<file path="src/rtl/uart_pkg.sv">
// Shared types and default constants for the I/O-mapped UART transmitter.
package uart_pkg;

    localparam int DEF_CLKS_PER_BIT = 868;
    localparam int DEF_FIFO_DEPTH   = 4;

    typedef enum logic [1:0] {
        S_IDLE  = 2'd0,
        S_START = 2'd1,
        S_DATA  = 2'd2,
        S_STOP  = 2'd3
    } uart_state_e;

endpackage

</file>
<file path="src/rtl/byte_fifo.sv">
// Byte FIFO ahead of the serialiser; accepts a push while full when a pop happens
// on the same edge. Storage is not reset, only pointers and count.
module byte_fifo
    import uart_pkg::*;
#(
    parameter  int DEPTH = DEF_FIFO_DEPTH,
    localparam int PTR_W = $clog2(DEPTH),
    localparam int CNT_W = $clog2(DEPTH + 1)
) (
    input  logic             CLK,
    input  logic             RST,
    input  logic             push,
    input  logic [7:0]       wdata,
    input  logic             pop,
    output logic [7:0]       rdata,
    output logic             full,
    output logic             empty,
    output logic [CNT_W-1:0] count
);

    logic [7:0]       mem [DEPTH];
    logic [PTR_W-1:0] wr_ptr_q, wr_ptr_d;
    logic [PTR_W-1:0] rd_ptr_q, rd_ptr_d;
    logic [CNT_W-1:0] count_q, count_d;
    logic             push_ok, pop_ok;

    assign full  = (count_q == CNT_W'(DEPTH));
    assign empty = (count_q == '0);
    assign count = count_q;
    assign rdata = mem[rd_ptr_q];

    always_comb begin
        pop_ok   = pop & ~empty;
        push_ok  = push & (~full | pop_ok);
        wr_ptr_d = wr_ptr_q;
        rd_ptr_d = rd_ptr_q;
        count_d  = count_q;
        // Pointers wrap naturally because DEPTH is a power of two.
        if (push_ok) wr_ptr_d = wr_ptr_q + PTR_W'(1);
        if (pop_ok)  rd_ptr_d = rd_ptr_q + PTR_W'(1);
        if (push_ok && !pop_ok) begin
            count_d = count_q + CNT_W'(1);
        end else if (pop_ok && !push_ok) begin
            count_d = count_q - CNT_W'(1);
        end
    end

    always_ff @(posedge CLK or posedge RST) begin
        if (RST) begin
            wr_ptr_q <= '0;
            rd_ptr_q <= '0;
            count_q  <= '0;
        end else begin
            wr_ptr_q <= wr_ptr_d;
            rd_ptr_q <= rd_ptr_d;
            count_q  <= count_d;
        end
    end

    always_ff @(posedge CLK) begin
        if (push_ok) mem[wr_ptr_q] <= wdata;
    end

endmodule

</file>
<file path="src/rtl/io_uart_tx.sv">
// I/O-mapped 8N1 UART transmitter: write strobe feeds a byte FIFO, an FSM
// serialises LSB first with back-to-back frames and a sticky drop flag.
module io_uart_tx
    import uart_pkg::*;
#(
    parameter int CLKS_PER_BIT = DEF_CLKS_PER_BIT,
    parameter int FIFO_DEPTH   = DEF_FIFO_DEPTH
) (
    input  logic        CLK,
    input  logic        RST,
    input  logic        WE,
    input  logic [31:0] WD,
    output logic        TX,
    output logic        Busy,
    output logic        Full,
    output logic        Overflow
);

    localparam int          CNT_W     = $clog2(FIFO_DEPTH + 1);
    localparam logic [15:0] BAUD_LAST = 16'(CLKS_PER_BIT - 1);

    uart_state_e      state_q, state_d;
    logic [15:0]      baud_q, baud_d;
    logic [2:0]       bit_q, bit_d;
    logic [7:0]       shift_q, shift_d;
    logic             tx_q, tx_d;
    logic             overflow_q, overflow_d;
    logic             baud_end, pop;
    logic [7:0]       fifo_rdata;
    logic             fifo_full, fifo_empty;
    logic [CNT_W-1:0] fifo_count;
    logic             unused_wd_hi;

    assign unused_wd_hi = ^WD[31:8];

    byte_fifo #(
        .DEPTH (FIFO_DEPTH)
    ) u_fifo (
        .CLK   (CLK),
        .RST   (RST),
        .push  (WE),
        .wdata (WD[7:0]),
        .pop   (pop),
        .rdata (fifo_rdata),
        .full  (fifo_full),
        .empty (fifo_empty),
        .count (fifo_count)
    );

    assign baud_end = (baud_q == BAUD_LAST);

    always_comb begin
        state_d = state_q;
        baud_d  = baud_q;
        bit_d   = bit_q;
        shift_d = shift_q;
        pop     = 1'b0;
        unique case (state_q)
            S_IDLE: begin
                baud_d = '0;
                if (!fifo_empty) begin
                    pop     = 1'b1;
                    shift_d = fifo_rdata;
                    bit_d   = '0;
                    state_d = S_START;
                end
            end
            S_START: begin
                baud_d = baud_q + 16'd1;
                if (baud_end) begin
                    baud_d  = '0;
                    state_d = S_DATA;
                end
            end
            S_DATA: begin
                baud_d = baud_q + 16'd1;
                if (baud_end) begin
                    baud_d  = '0;
                    shift_d = {1'b0, shift_q[7:1]};
                    bit_d   = bit_q + 3'd1;
                    if (bit_q == 3'd7) state_d = S_STOP;
                end
            end
            S_STOP: begin
                baud_d = baud_q + 16'd1;
                if (baud_end) begin
                    baud_d = '0;
                    // Chain straight into the next start bit when data is waiting.
                    if (!fifo_empty) begin
                        pop     = 1'b1;
                        shift_d = fifo_rdata;
                        bit_d   = '0;
                        state_d = S_START;
                    end else begin
                        state_d = S_IDLE;
                    end
                end
            end
            default: state_d = S_IDLE;
        endcase

        // TX is registered from the next state so the line never glitches.
        tx_d = 1'b1;
        if (state_d == S_START) begin
            tx_d = 1'b0;
        end else if (state_d == S_DATA) begin
            tx_d = shift_d[0];
        end

        overflow_d = overflow_q | (WE & fifo_full & ~pop);
    end

    always_ff @(posedge CLK or posedge RST) begin
        if (RST) begin
            state_q    <= S_IDLE;
            baud_q     <= '0;
            bit_q      <= '0;
            tx_q       <= 1'b1;
            overflow_q <= 1'b0;
        end else begin
            state_q    <= state_d;
            baud_q     <= baud_d;
            bit_q      <= bit_d;
            tx_q       <= tx_d;
            overflow_q <= overflow_d;
        end
    end

    always_ff @(posedge CLK) begin
        shift_q <= shift_d;
    end

    assign TX       = tx_q;
    assign Busy     = (state_q != S_IDLE) | (fifo_count != '0);
    assign Full     = fifo_full;
    assign Overflow = overflow_q;

endmodule

</file>
<file path="config.mk">
export PLATFORM = asap7
export DESIGN_NAME = io_uart_tx
export DESIGN_NICKNAME = d
export VERILOG_FILES = /design/src/rtl/uart_pkg.sv /design/src/rtl/byte_fifo.sv /design/src/rtl/io_uart_tx.sv
export SDC_FILE = /design/constraint.sdc
export NUM_CORES = 1
export LEC_CHECK = 0
export BUFFER_PORTS_ARGS = -buffer_cell BUFx3_ASAP7_75t_R
export CAP_MARGIN = 10
export CORE_ASPECT_RATIO = 1.1
export CORE_MARGIN = 1
export CORE_UTILIZATION = 51
export CORNER = TC
export DETAILED_ROUTE_END_ITERATION = 8
export PLACE_DENSITY = 0.74
export SLEW_MARGIN = 5
export SYNTH_ARGS = -nofsm -noshare
export SYNTH_HDL_FRONTEND = slang
export SYNTH_HIERARCHICAL = 1
export SYNTH_MINIMUM_KEEP_SIZE = 0
export SYNTH_SLANG_ARGS = --single-unit
export TNS_END_PERCENT = 5
</file>
<file path="constraint.sdc">
# times in ps, capacitances in fF
create_clock -name CLK -period 443 [get_ports CLK]
set_input_delay 66.45 -clock CLK [delete_from_list [all_inputs] [get_ports CLK]]
set_output_delay 66.45 -clock CLK [all_outputs]
set_load 10 [all_outputs]
</file>
**Word-level counts from Yosys, hierarchy flattened**

Memory sizes are Yosys's and may differ from the RTL's.
Index checks and enable logic that the tools add are counted.
W data, S select, Z words.

- Equality and inequality tests: 10
- Add/sub/neg operators: 6
- Reduce and logical (&&, ||, !) cells: 12
- Mux-type cells: 26
- Bitwise gates (word level): 10

Operator list:

| cell | number |
|---|---|
| $pmux W16 S2 | 1 |
| $mux W8 | 3 |
| $pmux W8 S3 | 1 |
| $add A16 B1 Y16 const B | 1 |
| $eq A16 B10 Y1 const B | 1 |
| $mux W16 | 1 |
| $mux W3 | 5 |
| $mux W2 | 5 |
| $pmux W3 S3 | 1 |
| $pmux W2 S4 | 1 |
| $mux W1 | 7 |
| $add A3 B1 Y3 const B | 2 |
| $eq A2 B2 Y1 const B | 3 |
| $eq A3 B3 Y1 const B | 2 |
| $reduce_bool A3 Y1 | 2 |
| $add A2 B1 Y2 const B | 2 |
| $and A1 B1 Y1 | 4 |
| $eq A2 B1 Y1 const B | 2 |
| $ne A2 B2 Y1 const B | 2 |
| $reduce_bool A2 Y1 | 2 |
| $logic_not A3 Y1 | 1 |
| $not A1 Y1 | 3 |
| $or A1 B1 Y1 | 3 |
| $reduce_and A3 Y1 | 1 |
| other kinds (6) | 8 |

- Bits of input ports: 35
- Memory bits (writable): 32
- Flip-flop bits (word level): 38
- Memories: 1
- Output and inout bits: 4
- Logic and storage cells: 75

Memory list:

| name | words | width | rd ports | clocked after memory_dff | wr ports | RTL line | text |
|---|---|---|---|---|---|---|---|
| u_fifo.mem | 4 | 8 | 1 | 0 | 1 | byte_fifo.sv:21 | `logic [7:0] mem [DEPTH];` |

**Logic depth before layout (Yosys ltp)**

Gate-level depths: netlist of the first run.

- Depth in word-level cells: 11
- Mapped depth: 13
- Mapped depth without buffers: 8

**Cells and area by module**

The synthesis of the first run kept the hierarchy.

By module, submodules not included:

| module | times used | seq. area each (µm²) | area each (µm²) | cells an instance |
|---|---|---|---|---|
| byte_fifo | 1 | 11.985 | 28.256 | 219 |
| io_uart_tx | 1 | 11.052 | 26.229 | 184 |

**Worst setup path after synthesis of the first run**

No wires, ideal clock.

- Path kind: register -> register
- From: reg baud_q[0]
- To: mem u_fifo.mem[3][0]
- Setup slack: 45.5 ps
- Data required time: 424.0 ps
- Period minus slack after synthesis: 397.5 ps
- Setup time: 19.0 ps
- Data arrival time: 378.6 ps
- Stages on the path, launching flop included: 12
- Buffers on the path: 3
- Cell sequence: DFFASRHQNx1 -> OR4x1 -> NOR3x1 -> AND4x1 -> OA21x2 -> BUFx6f -> OR2x2 -> OA211x2 -> BUFx6f -> BUFx12f -> AND3x1 -> AO21x2

- Word-level cells in the longest chain between the ends: 8

RTL lines:

| what | RTL line | text |
|---|---|---|
| start: declaration | io_uart_tx.sv:23 | `logic [15:0] baud_q, baud_d;` |
| start signal: assignment | io_uart_tx.sv:122 | `baud_q <= baud_d;` |
| $eq A16 B10 Y1 | io_uart_tx.sv:50 | `assign baud_end = (baud_q == BAUD_LAST);` |
| $mux W1 | io_uart_tx.sv:86 | `if (baud_end) begin` |
| $pmux W1 S2 | io_uart_tx.sv:58 | `unique case (state_q)` |
| via pop | io_uart_tx.sv:28 | `logic baud_end, pop;` |
| $and A1 B1 Y1 | byte_fifo.sv:33 | `pop_ok = pop & ~empty;` |
| $or A1 B1 Y1 | byte_fifo.sv:34 | `push_ok = push & (~full \| pop_ok);` |
| $and A1 B1 Y1 | byte_fifo.sv:34 |  |
| $mux W1 | byte_fifo.sv:61 | `if (push_ok) mem[wr_ptr_q] <= wdata;` |
| $mux W1 (implied by the code) | byte_fifo.sv:61 |  |
| end: declaration | byte_fifo.sv:21 |  |

The timed path passes the listed nets, and every way through them passes these cells.

**Worst setup path after layout of the first run**

- From: reg baud_q[7]
- To: mem u_fifo.mem[1][7]

The elaborated chain is that of the path after synthesis.

==> implementation parameters, run 1 <==
Parameter                              Value

Timing
  Fin crit share ... 96.5%
  Slew at the pin closest to its max-slew limit ... 193 ps
  Fin crit period ... 428 ps
  Relative max-transition margin ... 39.8%
  Total negative slack ... 0 ps
  Min Hold Slack ... around 5.6 ps
  Unrepaired setup endpoints after global routing ... yes
  Worst Skew ... approximately 6.7 ps
  Maximum frequency from static timing analysis ... ~2300 MHz
  Final Max Tran Viols ... 0
  Worst Slack Setup Final ... 15.5 ps
  Number of failing setup endpoints in the final timing report ... 0
  Final hold violations ... 0

Detailed routing
  WL M2 ... roughly 380 um
  DRC violation count after routing ... 0
  Initial DRC count ... 103
  Sum of M3 wire segment lengths after detailed routing ... 430 um
  Vias per cell ... 6.91
  Routed via count ... approximately 3,700
  Total detailed-routing wirelength ... about 890 um
  Wire length per cell ... 1.69 um
  Number of antenna-violating nets in the routed design ... 0
  Drt pass-1 iters ... 3
  WL M4 ... 59 um

Final layout
  Proportion of layout cells with a drive suffix above 1 ... 31.3%
  Syn-to-layout area delta ... 9.42%
  Number of inserted diodes ... 0
  Net total in the final layout ... 481
  Layout fillers ... 556

Global routing
  Global-route total usage across every layer ... 7.56%
  GR M2 Demand/Resource ... 18.6%
  M3 demand-to-capacity share in global routing ... between 10% and 20%
  First-pass GRT wire length ... 1500 um
  Number of global-route vias before repair ... 3,303
  Global route total overflow ... 0
  GRT busiest layer ... M2
  Routing usage on M4 ... 2.03%
  Maximum number of pins on one net before global-route repair ... 29

Pwr
  P_sw ... 327 uW
  Fraction of power spent switching nets ... 37.2%
  Cell-internal power ... 552 uW
  LEAKAGE ... 45.6 nW
  Pwr per Cell Area ... 14,700 mW/mm^2
  Sequential share of power ... 40.5%
  Share of total power in the clock network ... 12.7%
  Maximum ir drop on the vdd rail ... 3.64 mV
  Fraction of power consumed by combinational cells ... 46.8%
  Power consumption ... ~880 uW

Placement
  Dpl hpwl ... about 610 um
  Pre-CTS setup slack ... 28.9 ps
  Buffers on Ports ... 14
  Placer's final routability congestion estimate ... 0.527

Synthesis
  Number of distinct library cells after synthesis ... 35
  Most frequent cells after synthesis ... 61 x NAND2x1, 40 x DFFHQNx1, 37 x AND3x1
  Register bit total from synthesis ... 70
  Share of async-settable or async-resettable flops after synthesis ... 42.9%
  Post-Synthesis Mean Instance Area ... 0.135 sq um
  Most used flip-flop cell after synthesis ... DFFHQNx1
  Number of standard cells after synthesis ... slightly above 400
  Number of synthesis warnings ... 33
  Main area contributors after synthesis ... DFFHQNx1 21%, DFFASRHQNx1 21%, NAND2x1 9.8%, OA21x2 6.6%, AND3x1 5.9%
  Top cell type by total area after synthesis ... DFFHQNx1
  Area share of the largest cell type after synthesis ... 21.4%
  Synthesized cell area ... 54.5 sq um
  Most frequently used cell type in the post-synthesis netlist ... NAND2x1
  Sequential share of the synthesized area ... 42.3%

Setup path
  First element of the critical path ... baud_q[7]
  Worst path buffer plus inverter count ... 0
  Critical R2R Launch ... baud_q[7]
  Top cell by count, worst path ... AND4x1
  Reg2Reg Depth ... 8
  Reg-to-Reg End ... u_fifo/mem[1][7]
  Launching element type of the critical path ... register
  Crit path max-delay family ... simple AND/OR/NAND/NOR gates
  Worst path depth ... 8
  Peak per-stage delay on the critical path ... 80 ps
  Standard cell with the maximum stage delay on the critical path ... DFFASRHQNx1
  Endpoint arrival time on the critical path ... 488 ps
  Critical-path maximum fanout ... 19
  Classification of the worst setup path ... reg -> reg
  Reg-to-reg slack, setup ... 15 ps
  Category of the worst setup path capture point ... register
  Critical Path End ... u_fifo/mem[1][7]
  Worst endpoint required time ... between 500 and 600 ps
  Cells along the critical path ... AND4x1 -> AND2x2 -> AND4x1 -> OA21x2 -> OR2x2 -> OA211x2 -> NAND2x1 -> AO21x2

Floorplan
  Die span in x ... 11.9 um
  Core area ... a little over 100 sq um
  Effective utilization at floorplan ... 52.6%
  Number of top-level design ports ... 39
  Number of standard-cell rows in the floorplan ... 39
  DIE HEIGHT ... 12.8 um
  Die Outline Area ... about 150 sq um

Job
  Number of max-cap violations ... 0

CTS
  Cell at the root of the clock tree ... BUFx2
  TritonCTS Buffers ... 9
  TritonCTS Sinks ... 70
  Clock tree from TritonCTS ... done
  Count of buffers added by post-CTS timing repair for setup ... 0
  Number of buffers inserted for hold repair after clock tree synthesis ... 0
  Post-cts repair resize count ... 0
  Level count of the clock H-tree ... 3
  Clock network latency to the later pin of the worst-skew pair ... 64 ps
  Clock-pin slew reported for the worst setup and hold paths after clock tree synthesis ... 36 ps
  Clk buf depth ... 2

Min path
  Hold Crit Class ... in -> async

Run status
  Status ... finished clean
[through the flow]
| step | util (%) | cell area (sq um) | std cells |
|---|---|---|---|
| 6_report | 57.6 | 59.6 | 528 |
| 5_1_grt | 57.6 | 59.6 | 528 |
| 4_1_cts | 57.6 | 59.6 | 528 |
| 3_5_place_dp | 56.3 | 58.2 | 513 |
| 3_3_place_gp | 56.3 | 58.2 | 513 |
| 2_1_floorplan | - | 55.7 | 431 |
[final cells by class]
type                    instances  area, sq um  area share (%)
clock inverters                 3        0.219           0.367
repair buffers                 24         2.10            3.52
tie cells                      30         1.31            2.20
clock buffers                  12         1.18            1.98
inverters                      36         1.59            2.67
multi-input cells             275         27.9            46.8
well taps                      78         2.27            3.82
flip-flops and latches         70         23.0            38.6
[power groups by stage]
stage                     registers (mW)  logic (mW)  clock network, mW
after floorplan                    0.350       0.392                  0
after global placement             0.364       0.406                  0
after detailed placement           0.364       0.409                  0
after CTS                          0.357       0.411              0.113
after global routing               0.362       0.432              0.119
final                              0.356       0.411              0.111
[cells in the final DEF, fill, tap and decap left out, drive strengths merged]
| cell type | netlist | final |
|---|---|---|
| NOR2 | 4 | 4 |
| AO22 | 6 | 6 |
| OAI22 | 1 | 1 |
| OA21 | 35 | 35 |
| OA211 | 11 | 11 |
| AO31 | 1 | 1 |
| OAI21 | 6 | 6 |
| AND3 | 37 | 37 |
| OR2 | 19 | 19 |
| AND4 | 7 | 7 |
| OR3 | 10 | 10 |
| DFFASRHQN | 30 | 30 |
| XOR2 | 4 | 4 |
| OA31 | 4 | 4 |
| AO21 | 29 | 29 |
| OR4 | 7 | 7 |
| AND5 | 1 | 1 |
| AO211 | 1 | 1 |
| DFFHQN | 40 | 40 |
| AND2 | 11 | 11 |
| BUF | 20 | 36 |
| TIEHI | 2 | 30 |
| INV | 36 | 39 |
| AOI22 | 6 | 6 |
| OA33 | 1 | 1 |
| XNOR2 | 5 | 5 |
| AO32 | 4 | 4 |
| NAND2 | 61 | 61 |
| NOR3 | 1 | 1 |
| OR5 | 3 | 3 |
[cells by family (layout without fill, tap and decap cells)]
kind of cell           count (synthesis)  in the layout  share of synthesized area, %
AO/OA/AOI/OAI                        105            105                          22.0
XOR/XNOR                               9              9                          2.65
buffers and inverters                 56             75                          6.34
flip-flops                            70             70                          42.3
other                                  2             30                         0.161
AND/OR/NAND/NOR                      161            161                          26.6
[worst min path at each step]
stage | startpoint | to | cells past startpoint
finish | RST | u_fifo/count[2] | 2
global route | RST | u_fifo/count[1] | 2
CTS | RST | u_fifo/rd_ptr_q[1] | 2
detailed placement | shift_q[4] | shift_q[4] | 1
global placement | shift_q[4] | shift_q[4] | 1
floorplan | shift_q[2] | shift_q[2] | 1
[per-layer routing]
metal,vias to the layer above,share of wire (%)
M6,0,0
M5,0,2.4
M1,1443,-
M7,-,0
M4,23,6.6
M2,2026,43
M3,158,48
[registers in the layout (all words and copies together), names as in the netlist]
name             flops
bit_q                3
u_fifo/rd_ptr_q      2
shift_q              8
state_q              2
u_fifo/mem          32
baud_q              16
u_fifo/wr_ptr_q      2
u_fifo/count         3
TX                   1
Overflow             1
Note: power is estimated with default switching activity, not from simulation.
==> run 2: changes to the inputs <==
SYNTH_HIERARCHICAL = not set   (was 1)
SYNTH_MINIMUM_KEEP_SIZE = not set   (was 0)
==> run 2 against run 1 <==
  * Cell area is 6.7% lower
  * Maximum frequency grew 15%
  * Die area fell by 5.9%
  * First-iteration DRC count did not move
  * Total power shrank 34%
  * Largest cell class unchanged
  * Largest power group is now sequential cells
==> implementation parameters, run 2 <==
Parameter                              Value

Run status
  Status ... finished clean (unchanged)

Global routing
  Number of global-route vias before repair ... 2,946 (was 3,303)
  Maximum number of pins on one net before global-route repair ... 31 (was 29)
  Global route total overflow ... 0 (unchanged)
  First-pass GRT wire length ... 1340 um (was 1500 um)
  Global-route total usage across every layer ... 7.28% (was 7.56%)

Setup path
  Critical R2R Launch ... baud_q[0] (was baud_q[7])
  Crit path max-delay family ... simple AND/OR/NAND/NOR gates (unchanged)
  Worst path buffer plus inverter count ... 0 (unchanged)
  Cells along the critical path ... OR5x1 -> OR3x1 -> OR5x1 -> OR3x2 -> OAI21x1 -> AND3x2 (was AND4x1 -> AND2x2 -> AND4x1 -> OA21x2 -> OR2x2 -> OA211x2 -> NAND2x1 -> AO21x2)
  Endpoint arrival time on the critical path ... 418 ps (was 488 ps)
  Critical-path maximum fanout ... 6 (was 19)
  Reg2Reg Depth ... 6 (was 8)
  Critical Path End ... baud_q[15] (was u_fifo/mem[1][7])
  Reg-to-Reg End ... baud_q[15] (was u_fifo/mem[1][7])
  Launching element type of the critical path ... register (unchanged)
  Classification of the worst setup path ... reg -> reg (unchanged)
  Category of the worst setup path capture point ... register (unchanged)
  Reg-to-reg slack, setup ... 73 ps (was 15 ps)
  Worst path depth ... 6 (was 8)
  Standard cell with the maximum stage delay on the critical path ... DFFASRHQNx1 (unchanged)
  Top cell by count, worst path ... OR5x1 (was AND4x1)
  First element of the critical path ... baud_q[0] (was baud_q[7])
  Peak per-stage delay on the critical path ... 87 ps (was 80 ps)
  Worst endpoint required time ... 490 ps (was 503 ps)

Timing
  Unrepaired setup endpoints after global routing ... no (was yes)
  Worst Skew ... 6.59 ps (was 6.67 ps)
  Total negative slack ... 0 ps (unchanged)
  Fin crit share ... 83.6% (was 96.5%)
  Final hold violations ... 0 (unchanged)
  Maximum frequency from static timing analysis ... 2700 MHz (was 2340 MHz)
  Fin crit period ... 370 ps (was 428 ps)
  Final Max Tran Viols ... 0 (unchanged)
  Relative max-transition margin ... 46.8% (was 39.8%)
  Number of failing setup endpoints in the final timing report ... 0 (unchanged)
  Slew at the pin closest to its max-slew limit ... 170 ps (was 193 ps)

CTS
  Clock network latency to the later pin of the worst-skew pair ... 64 ps (about the same)
  Clk buf depth ... 2 (unchanged)
  Cell at the root of the clock tree ... BUFx2 (unchanged)
  Clock tree from TritonCTS ... done (unchanged)
  Level count of the clock H-tree ... 3 (unchanged)
  Count of buffers added by post-CTS timing repair for setup ... 0 (unchanged)
  Number of buffers inserted for hold repair after clock tree synthesis ... 0 (unchanged)
  Clock-pin slew reported for the worst setup and hold paths after clock tree synthesis ... 35 ps (was 36 ps)
  Post-cts repair resize count ... 0 (unchanged)
  TritonCTS Sinks ... 70 (unchanged)
  TritonCTS Buffers ... 9 (unchanged)

Synthesis
  Share of async-settable or async-resettable flops after synthesis ... 42.9% (unchanged)
  Area share of the largest cell type after synthesis ... 23.0% (was 21.4%)
  Main area contributors after synthesis ... DFFHQNx1 23%, DFFASRHQNx1 22%, NAND2x1 7.3%, AO21x1 5.5%, OA21x2 5.2% (was DFFHQNx1 21%, DFFASRHQNx1 21%, NAND2x1 9.8%, OA21x2 6.6%, AND3x1 5.9%)
  Post-Synthesis Mean Instance Area ... 0.136 sq um (was 0.135 sq um)
  Number of synthesis warnings ... 1 (was 33)
  Number of distinct library cells after synthesis ... 33 (was 35)
  Most frequently used cell type in the post-synthesis netlist ... INVx1 (was NAND2x1)
  Synthesized cell area ... 50.6 sq um (was 54.5 sq um)
  Most frequent cells after synthesis ... 43 x INVx1, 42 x NAND2x1, 40 x DFFHQNx1 (was 61 x NAND2x1, 40 x DFFHQNx1, 37 x AND3x1)
  Top cell type by total area after synthesis ... DFFHQNx1 (unchanged)
  Register bit total from synthesis ... 70 (unchanged)
  Number of standard cells after synthesis ... 372 (was 403)
  Most used flip-flop cell after synthesis ... DFFHQNx1 (unchanged)
  Sequential share of the synthesized area ... 45.5% (was 42.3%)

Floorplan
  Number of standard-cell rows in the floorplan ... 38 (was 39)
  Die span in x ... 11.5 um (was 11.9 um)
  Die Outline Area ... 143 sq um (was 152 sq um)
  Effective utilization at floorplan ... 52.2% (was 52.6%)
  Number of top-level design ports ... 39 (unchanged)
  DIE HEIGHT ... 12.5 um (was 12.8 um)
  Core area ... 97.0 sq um (was 103 sq um)

Pwr
  LEAKAGE ... 44.0 nW (was 45.6 nW)
  Power consumption ... 581 uW (was 878 uW)
  Maximum ir drop on the vdd rail ... 3.45 mV (was 3.64 mV)
  Pwr per Cell Area ... 10,400 mW/mm^2 (was 14,700 mW/mm^2)

Placement
  Buffers on Ports ... 14 (unchanged)
  Dpl hpwl ... 568 um (was 611 um)
  Placer's final routability congestion estimate ... 0.539 (was 0.527)
  Count of placed standard cells including taps ... 477 (was 513)

Detailed routing
  DRC violation count after routing ... 0 (unchanged)
  Wire length per cell ... 1.63 um (was 1.69 um)
  Drt pass-1 iters ... 4 (was 3)
  Vias per cell ... 6.59 (was 6.91)
  Routed via count ... 3,247 (was 3,650)
  Number of antenna-violating nets in the routed design ... 0 (unchanged)
  Total detailed-routing wirelength ... 806 um (was 893 um)
  Initial DRC count ... 103 (unchanged)

Final layout
  Most frequent standard cell in the layout excluding fill and tap cells ... INVx1 (was NAND2x1)
  Syn-to-layout area delta ... 9.91% (was 9.42%)
  Final design utilization ... 57.4% (was 57.6%)
  Layout fillers ... 552 (was 556)
  Number of inserted diodes ... 0 (unchanged)
  Proportion of layout cells with a drive suffix above 1 ... 26.1% (was 31.3%)
  Layout Cells excl Fill ... 493 (was 528)
  Leading registers by flop count ... u_fifo.mem: 32 flops, baud_q: 16 flops, shift_q: 8 flops (was u_fifo/mem: 32 flops, baud_q: 16 flops, shift_q: 8 flops)
  Most used cells in the layout excluding fill and tap cells ... 43 x INVx1, 42 x NAND2x1, 40 x DFFHQNx1 (was 61 x NAND2x1, 40 x DFFHQNx1, 37 x AND3x1)
  Net total in the final layout ... 447 (was 481)
  Flip-flop count of the largest register, all copies and words added ... 32 (unchanged)
  Most flops, register ... u_fifo.mem (was u_fifo/mem)

Job
  Number of max-cap violations ... 0 (unchanged)

Min path
  Hold Crit Class ... in -> reg (was in -> async)
## run 2: cell type report
| type | count | area, sq um | area share (%) |
|---|---|---|---|
| tap | 76 | 2.22 | 3.98 |
| sequential | 70 | 23.0 | 41.4 |
| clock inverter | 3 | 0.219 | 0.393 |
| tie | 30 | 1.31 | 2.36 |
| inverter | 43 | 1.88 | 3.38 |
| timing repair buffer | 18 | 1.57 | 2.83 |
| multi-input combinational | 240 | 24.3 | 43.7 |
| clock buffer | 13 | 1.08 | 1.94 |
## run 2: per-stage QoR
step           worst slack, ps  area [sq um]  hold WS, ps
2_1_floorplan             95.8          51.9         53.7
3_3_place_gp              79.4          54.4         55.6
3_5_place_dp              77.7          54.4         56.3
4_1_cts                   73.9          55.7         16.2
5_1_grt                   65.6          55.7         10.5
6_report                  72.5          55.7         19.0
## run 2: layer usage
layer	share of wire (%)	wire length [um]	global-route usage, %
M7	0	0	0
M3	50	405	14.5
M6	0	0	0
M2	41	330	16.3
M4	6.3	51	1.91
M5	2.4	19	3.06
## run 2: cell families (layout without fill, tap and decap cells)
logic type / count (synthesis) / after routing / synth area share, %
buf+inv: 61 / 77 / 6.36
other cells: 1 / 30 / 0.0864
xor+xnor: 7 / 7 / 2.22
flops: 70 / 70 / 45.5
simple gates: 133 / 133 / 23.9
compound gates: 100 / 100 / 21.9
## run 2: worst min path at each step
stage | start | to | slack [ps] | cells after the start
floorplan | Overflow | Overflow | 54 | 1
global placement | Overflow | Overflow | 56 | 1
detailed placement | Overflow | Overflow | 56 | 1
CTS | WD[1] | u_fifo.mem[2][1] | 16 | 2
global route | WD[6] | u_fifo.mem[0][6] | 11 | 2
finish | WD[6] | u_fifo.mem[2][6] | 19 | 2
## run 2: power by group
group,switching (mW),total (mW),internal [mW]
Sequential,0.0405,0.291,0.250
Combinational,0.0879,0.187,0.0988
Clock,0.0644,0.103,0.0390
==> run 3: changes to the inputs <==
clock period = 345 ps   (was 443 ps; I/O delays follow)
==> run 3 against run 2 <==
  * Count of clock-buffer cells in the layout grew 1
  * Total power up 34%
  * Final cell count is 7.1% higher
  * First-iteration DRC count down 9.7%
  * Non-clock buffer count grew 35
  * Combinational power increased by 42%
  * Sequential power rose by 26%
  * Utilization is 3.2 points higher
  * Critical path depth up 1
  * Setup slack worse by 60 ps
  * Register-to-register slack lost 60 ps
  * Largest cell class unchanged
==> implementation parameters, run 3 (synthesized netlist as in run 2, its figures left out) <==
Parameter                              Value

CTS
  Clk buf depth ... 2 (unchanged)
  TritonCTS Buffers ... 9 (unchanged)
  TritonCTS Sinks ... 70 (unchanged)
  Count of buffers added by post-CTS timing repair for setup ... 0 (unchanged)
  Level count of the clock H-tree ... 3 (unchanged)
  Cell at the root of the clock tree ... BUFx2 (unchanged)
  Post-cts repair resize count ... 0 (unchanged)
  Clock network latency to the later pin of the worst-skew pair ... 65 ps (was 64 ps)
  Clock-pin slew reported for the worst setup and hold paths after clock tree synthesis ... 35 ps (about the same)
  Clock tree from TritonCTS ... done (unchanged)

Detailed routing
  Wire length per cell ... 1.62 um (was 1.63 um)
  WL M4 ... 54 um (was 51 um)
  Sum of M3 wire segment lengths after detailed routing ... 432 um (was 405 um)
  DRC violation count after routing ... 0 (unchanged)
  Vias per cell ... 6.41 (was 6.59)
  Drt pass-1 iters ... 4 (unchanged)
  Routed via count ... 3,384 (was 3,247)
  Number of antenna-violating nets in the routed design ... 0 (unchanged)
  WL M2 ... 348 um (was 330 um)
  Total detailed-routing wirelength ... 854 um (was 806 um)
  Initial DRC count ... 93 (was 103)

Min path
  Hold Crit Class ... in -> reg (unchanged)
  Endpoint of the worst hold-timing path ... u_fifo.mem[0][7] (was u_fifo.mem[2][6])
  Launch instance of the worst min-delay path ... WD[7] (was WD[6])
  Number of cells traversed by the worst hold path ... 2 (unchanged)

Timing
  Maximum frequency from static timing analysis ... 3000 MHz (was 2700 MHz)
  Final Max Tran Viols ... 0 (unchanged)
  Total negative slack ... 0 ps (unchanged)
  Relative max-transition margin ... 54.1% (was 46.8%)
  Number of failing setup endpoints in the final timing report ... 0 (unchanged)
  Fin crit period ... 333 ps (was 370 ps)
  Unrepaired setup endpoints after global routing ... no (unchanged)
  Worst Skew ... 6.48 ps (was 6.59 ps)
  Slew at the pin closest to its max-slew limit ... 147 ps (was 170 ps)
  Final hold violations ... 0 (unchanged)
  Fin crit share ... 96.5% (was 83.6%)

Setup path
  Launching element type of the critical path ... register (unchanged)
  Reg2Reg Depth ... 7 (was 6)
  Classification of the worst setup path ... reg -> reg (unchanged)
  Endpoint arrival time on the critical path ... 380 ps (was 418 ps)
  Category of the worst setup path capture point ... register (unchanged)
  Reg-to-Reg End ... baud_q[13] (was baud_q[15])
  Critical-path maximum fanout ... 5 (was 6)
  Critical R2R Launch ... baud_q[2] (was baud_q[0])
  Reg-to-reg slack, setup ... 12 ps (was 73 ps)
  Worst endpoint required time ... 392 ps (was 490 ps)

Pwr
  Maximum ir drop on the vdd rail ... 4.73 mV (was 3.45 mV)
  Pwr per Cell Area ... 13,200 mW/mm^2 (was 10,400 mW/mm^2)
  LEAKAGE ... 49.8 nW (was 44.0 nW)

Placement
  Placer's final routability congestion estimate ... 0.582 (was 0.539)
  Buffers on Ports ... 14 (unchanged)
  Dpl hpwl ... 612 um (was 568 um)

Run status
  Status ... finished clean (unchanged)

Final layout
  Proportion of layout cells with a drive suffix above 1 ... 31.9% (was 26.1%)
  Most flops, register ... u_fifo.mem (unchanged)
  Number of inserted diodes ... 0 (unchanged)
  Leading registers by flop count ... u_fifo.mem: 32 flops, baud_q: 16 flops, shift_q: 8 flops (unchanged)
  Net total in the final layout ... 482 (was 447)
  Flip-flop count of the largest register, all copies and words added ... 32 (unchanged)
  Most used cells in the layout excluding fill and tap cells ... 46 x BUFx3, 43 x INVx1, 42 x NAND2x1 (was 43 x INVx1, 42 x NAND2x1, 40 x DFFHQNx1)
  Most frequent standard cell in the layout excluding fill and tap cells ... BUFx3 (was INVx1)
  Final design utilization ... 60.6% (was 57.4%)
  Syn-to-layout area delta ... 16.1% (was 9.91%)

Floorplan
  Effective utilization at floorplan ... 52.2% (unchanged)
  Die Outline Area ... 143 sq um (unchanged)
  Die span in x ... 11.5 um (unchanged)
  Number of top-level design ports ... 39 (unchanged)
  Number of standard-cell rows in the floorplan ... 38 (unchanged)
  DIE HEIGHT ... 12.5 um (unchanged)
  Core area ... 97.0 sq um (unchanged)

Job
  Number of max-cap violations ... 0 (unchanged)

Global routing
  Maximum number of pins on one net before global-route repair ... 20 (was 31)
  First-pass GRT wire length ... 1410 um (was 1340 um)
  Number of global-route vias before repair ... 3,156 (was 2,946)
  Global-route total usage across every layer ... 7.70% (was 7.28%)
  Global route total overflow ... 0 (unchanged)
## run 3: metrics by stage
| step | setup slack (ps) | power [mW] | std cells | hold WS, ps | instance area (sq um) |
|---|---|---|---|---|---|
| after floorplan | 3.08 | 0.601 | 401 | 53.7 | 51.9 |
| after global placement | 18.8 | 0.636 | 505 | 55.6 | 56.8 |
| after detailed placement | 16.8 | 0.640 | 505 | 56.3 | 56.8 |
| after CTS | 13.5 | 0.778 | 522 | 2.24 | 58.3 |
| after global routing | 1.48 | 0.803 | 528 | 0.302 | 58.8 |
| final | 12.1 | 0.777 | 528 | 5.90 | 58.8 |
## run 3: power breakdown
group          internal (mW)  leakage [nW]  switching (mW)
Combinational          0.141          34.5           0.125
Sequential             0.321          13.8          0.0445
Clock                 0.0611          1.61          0.0836
## run 3: area by class of cell
type	instances	area [sq um]
fillers	537	38.2
multi-input cells	240	24.3
flip-flops and latches	70	23.0
repair buffers	53	4.53
well taps	76	2.22
inverters	43	1.88
tie cells	30	1.31
clock buffers	14	1.30
clock inverters	2	0.160
## run 3: how the worst max path moves through the flow
stage	from	cells past startpoint	to
finish	baud_q[2]	7	baud_q[13]
global placement	baud_q[2]	6	baud_q[15]
global route	baud_q[2]	7	baud_q[13]
floorplan	baud_q[0]	6	baud_q[15]
detailed placement	baud_q[2]	6	baud_q[15]
CTS	baud_q[2]	7	baud_q[13]
## run 3: repair_timing
item,4_1_cts,5_1_grt
hold buffers,1,6
hold endpoints to repair,4,17
endpoints found under the setup margin,0,0
## run 3: metal layers
layer,vias up,global-route usage (%),share of wire [%]
M3,102,15.8,51
M2,1876,16.9,41
M4,17,2.44,6.3
M5,0,2.56,2.2
M1,1389,-,-
M7,-,0,0
M6,0,0,0
## run 3: critical path, cell delays in order, from the launching register on
cell	delay, ps
DFFASRHQNx1	82
OR5x1	55
OR3x1	44
OR5x1	47
BUFx3	24
OR2x2	25
NAND2x1	10
AND3x1	26
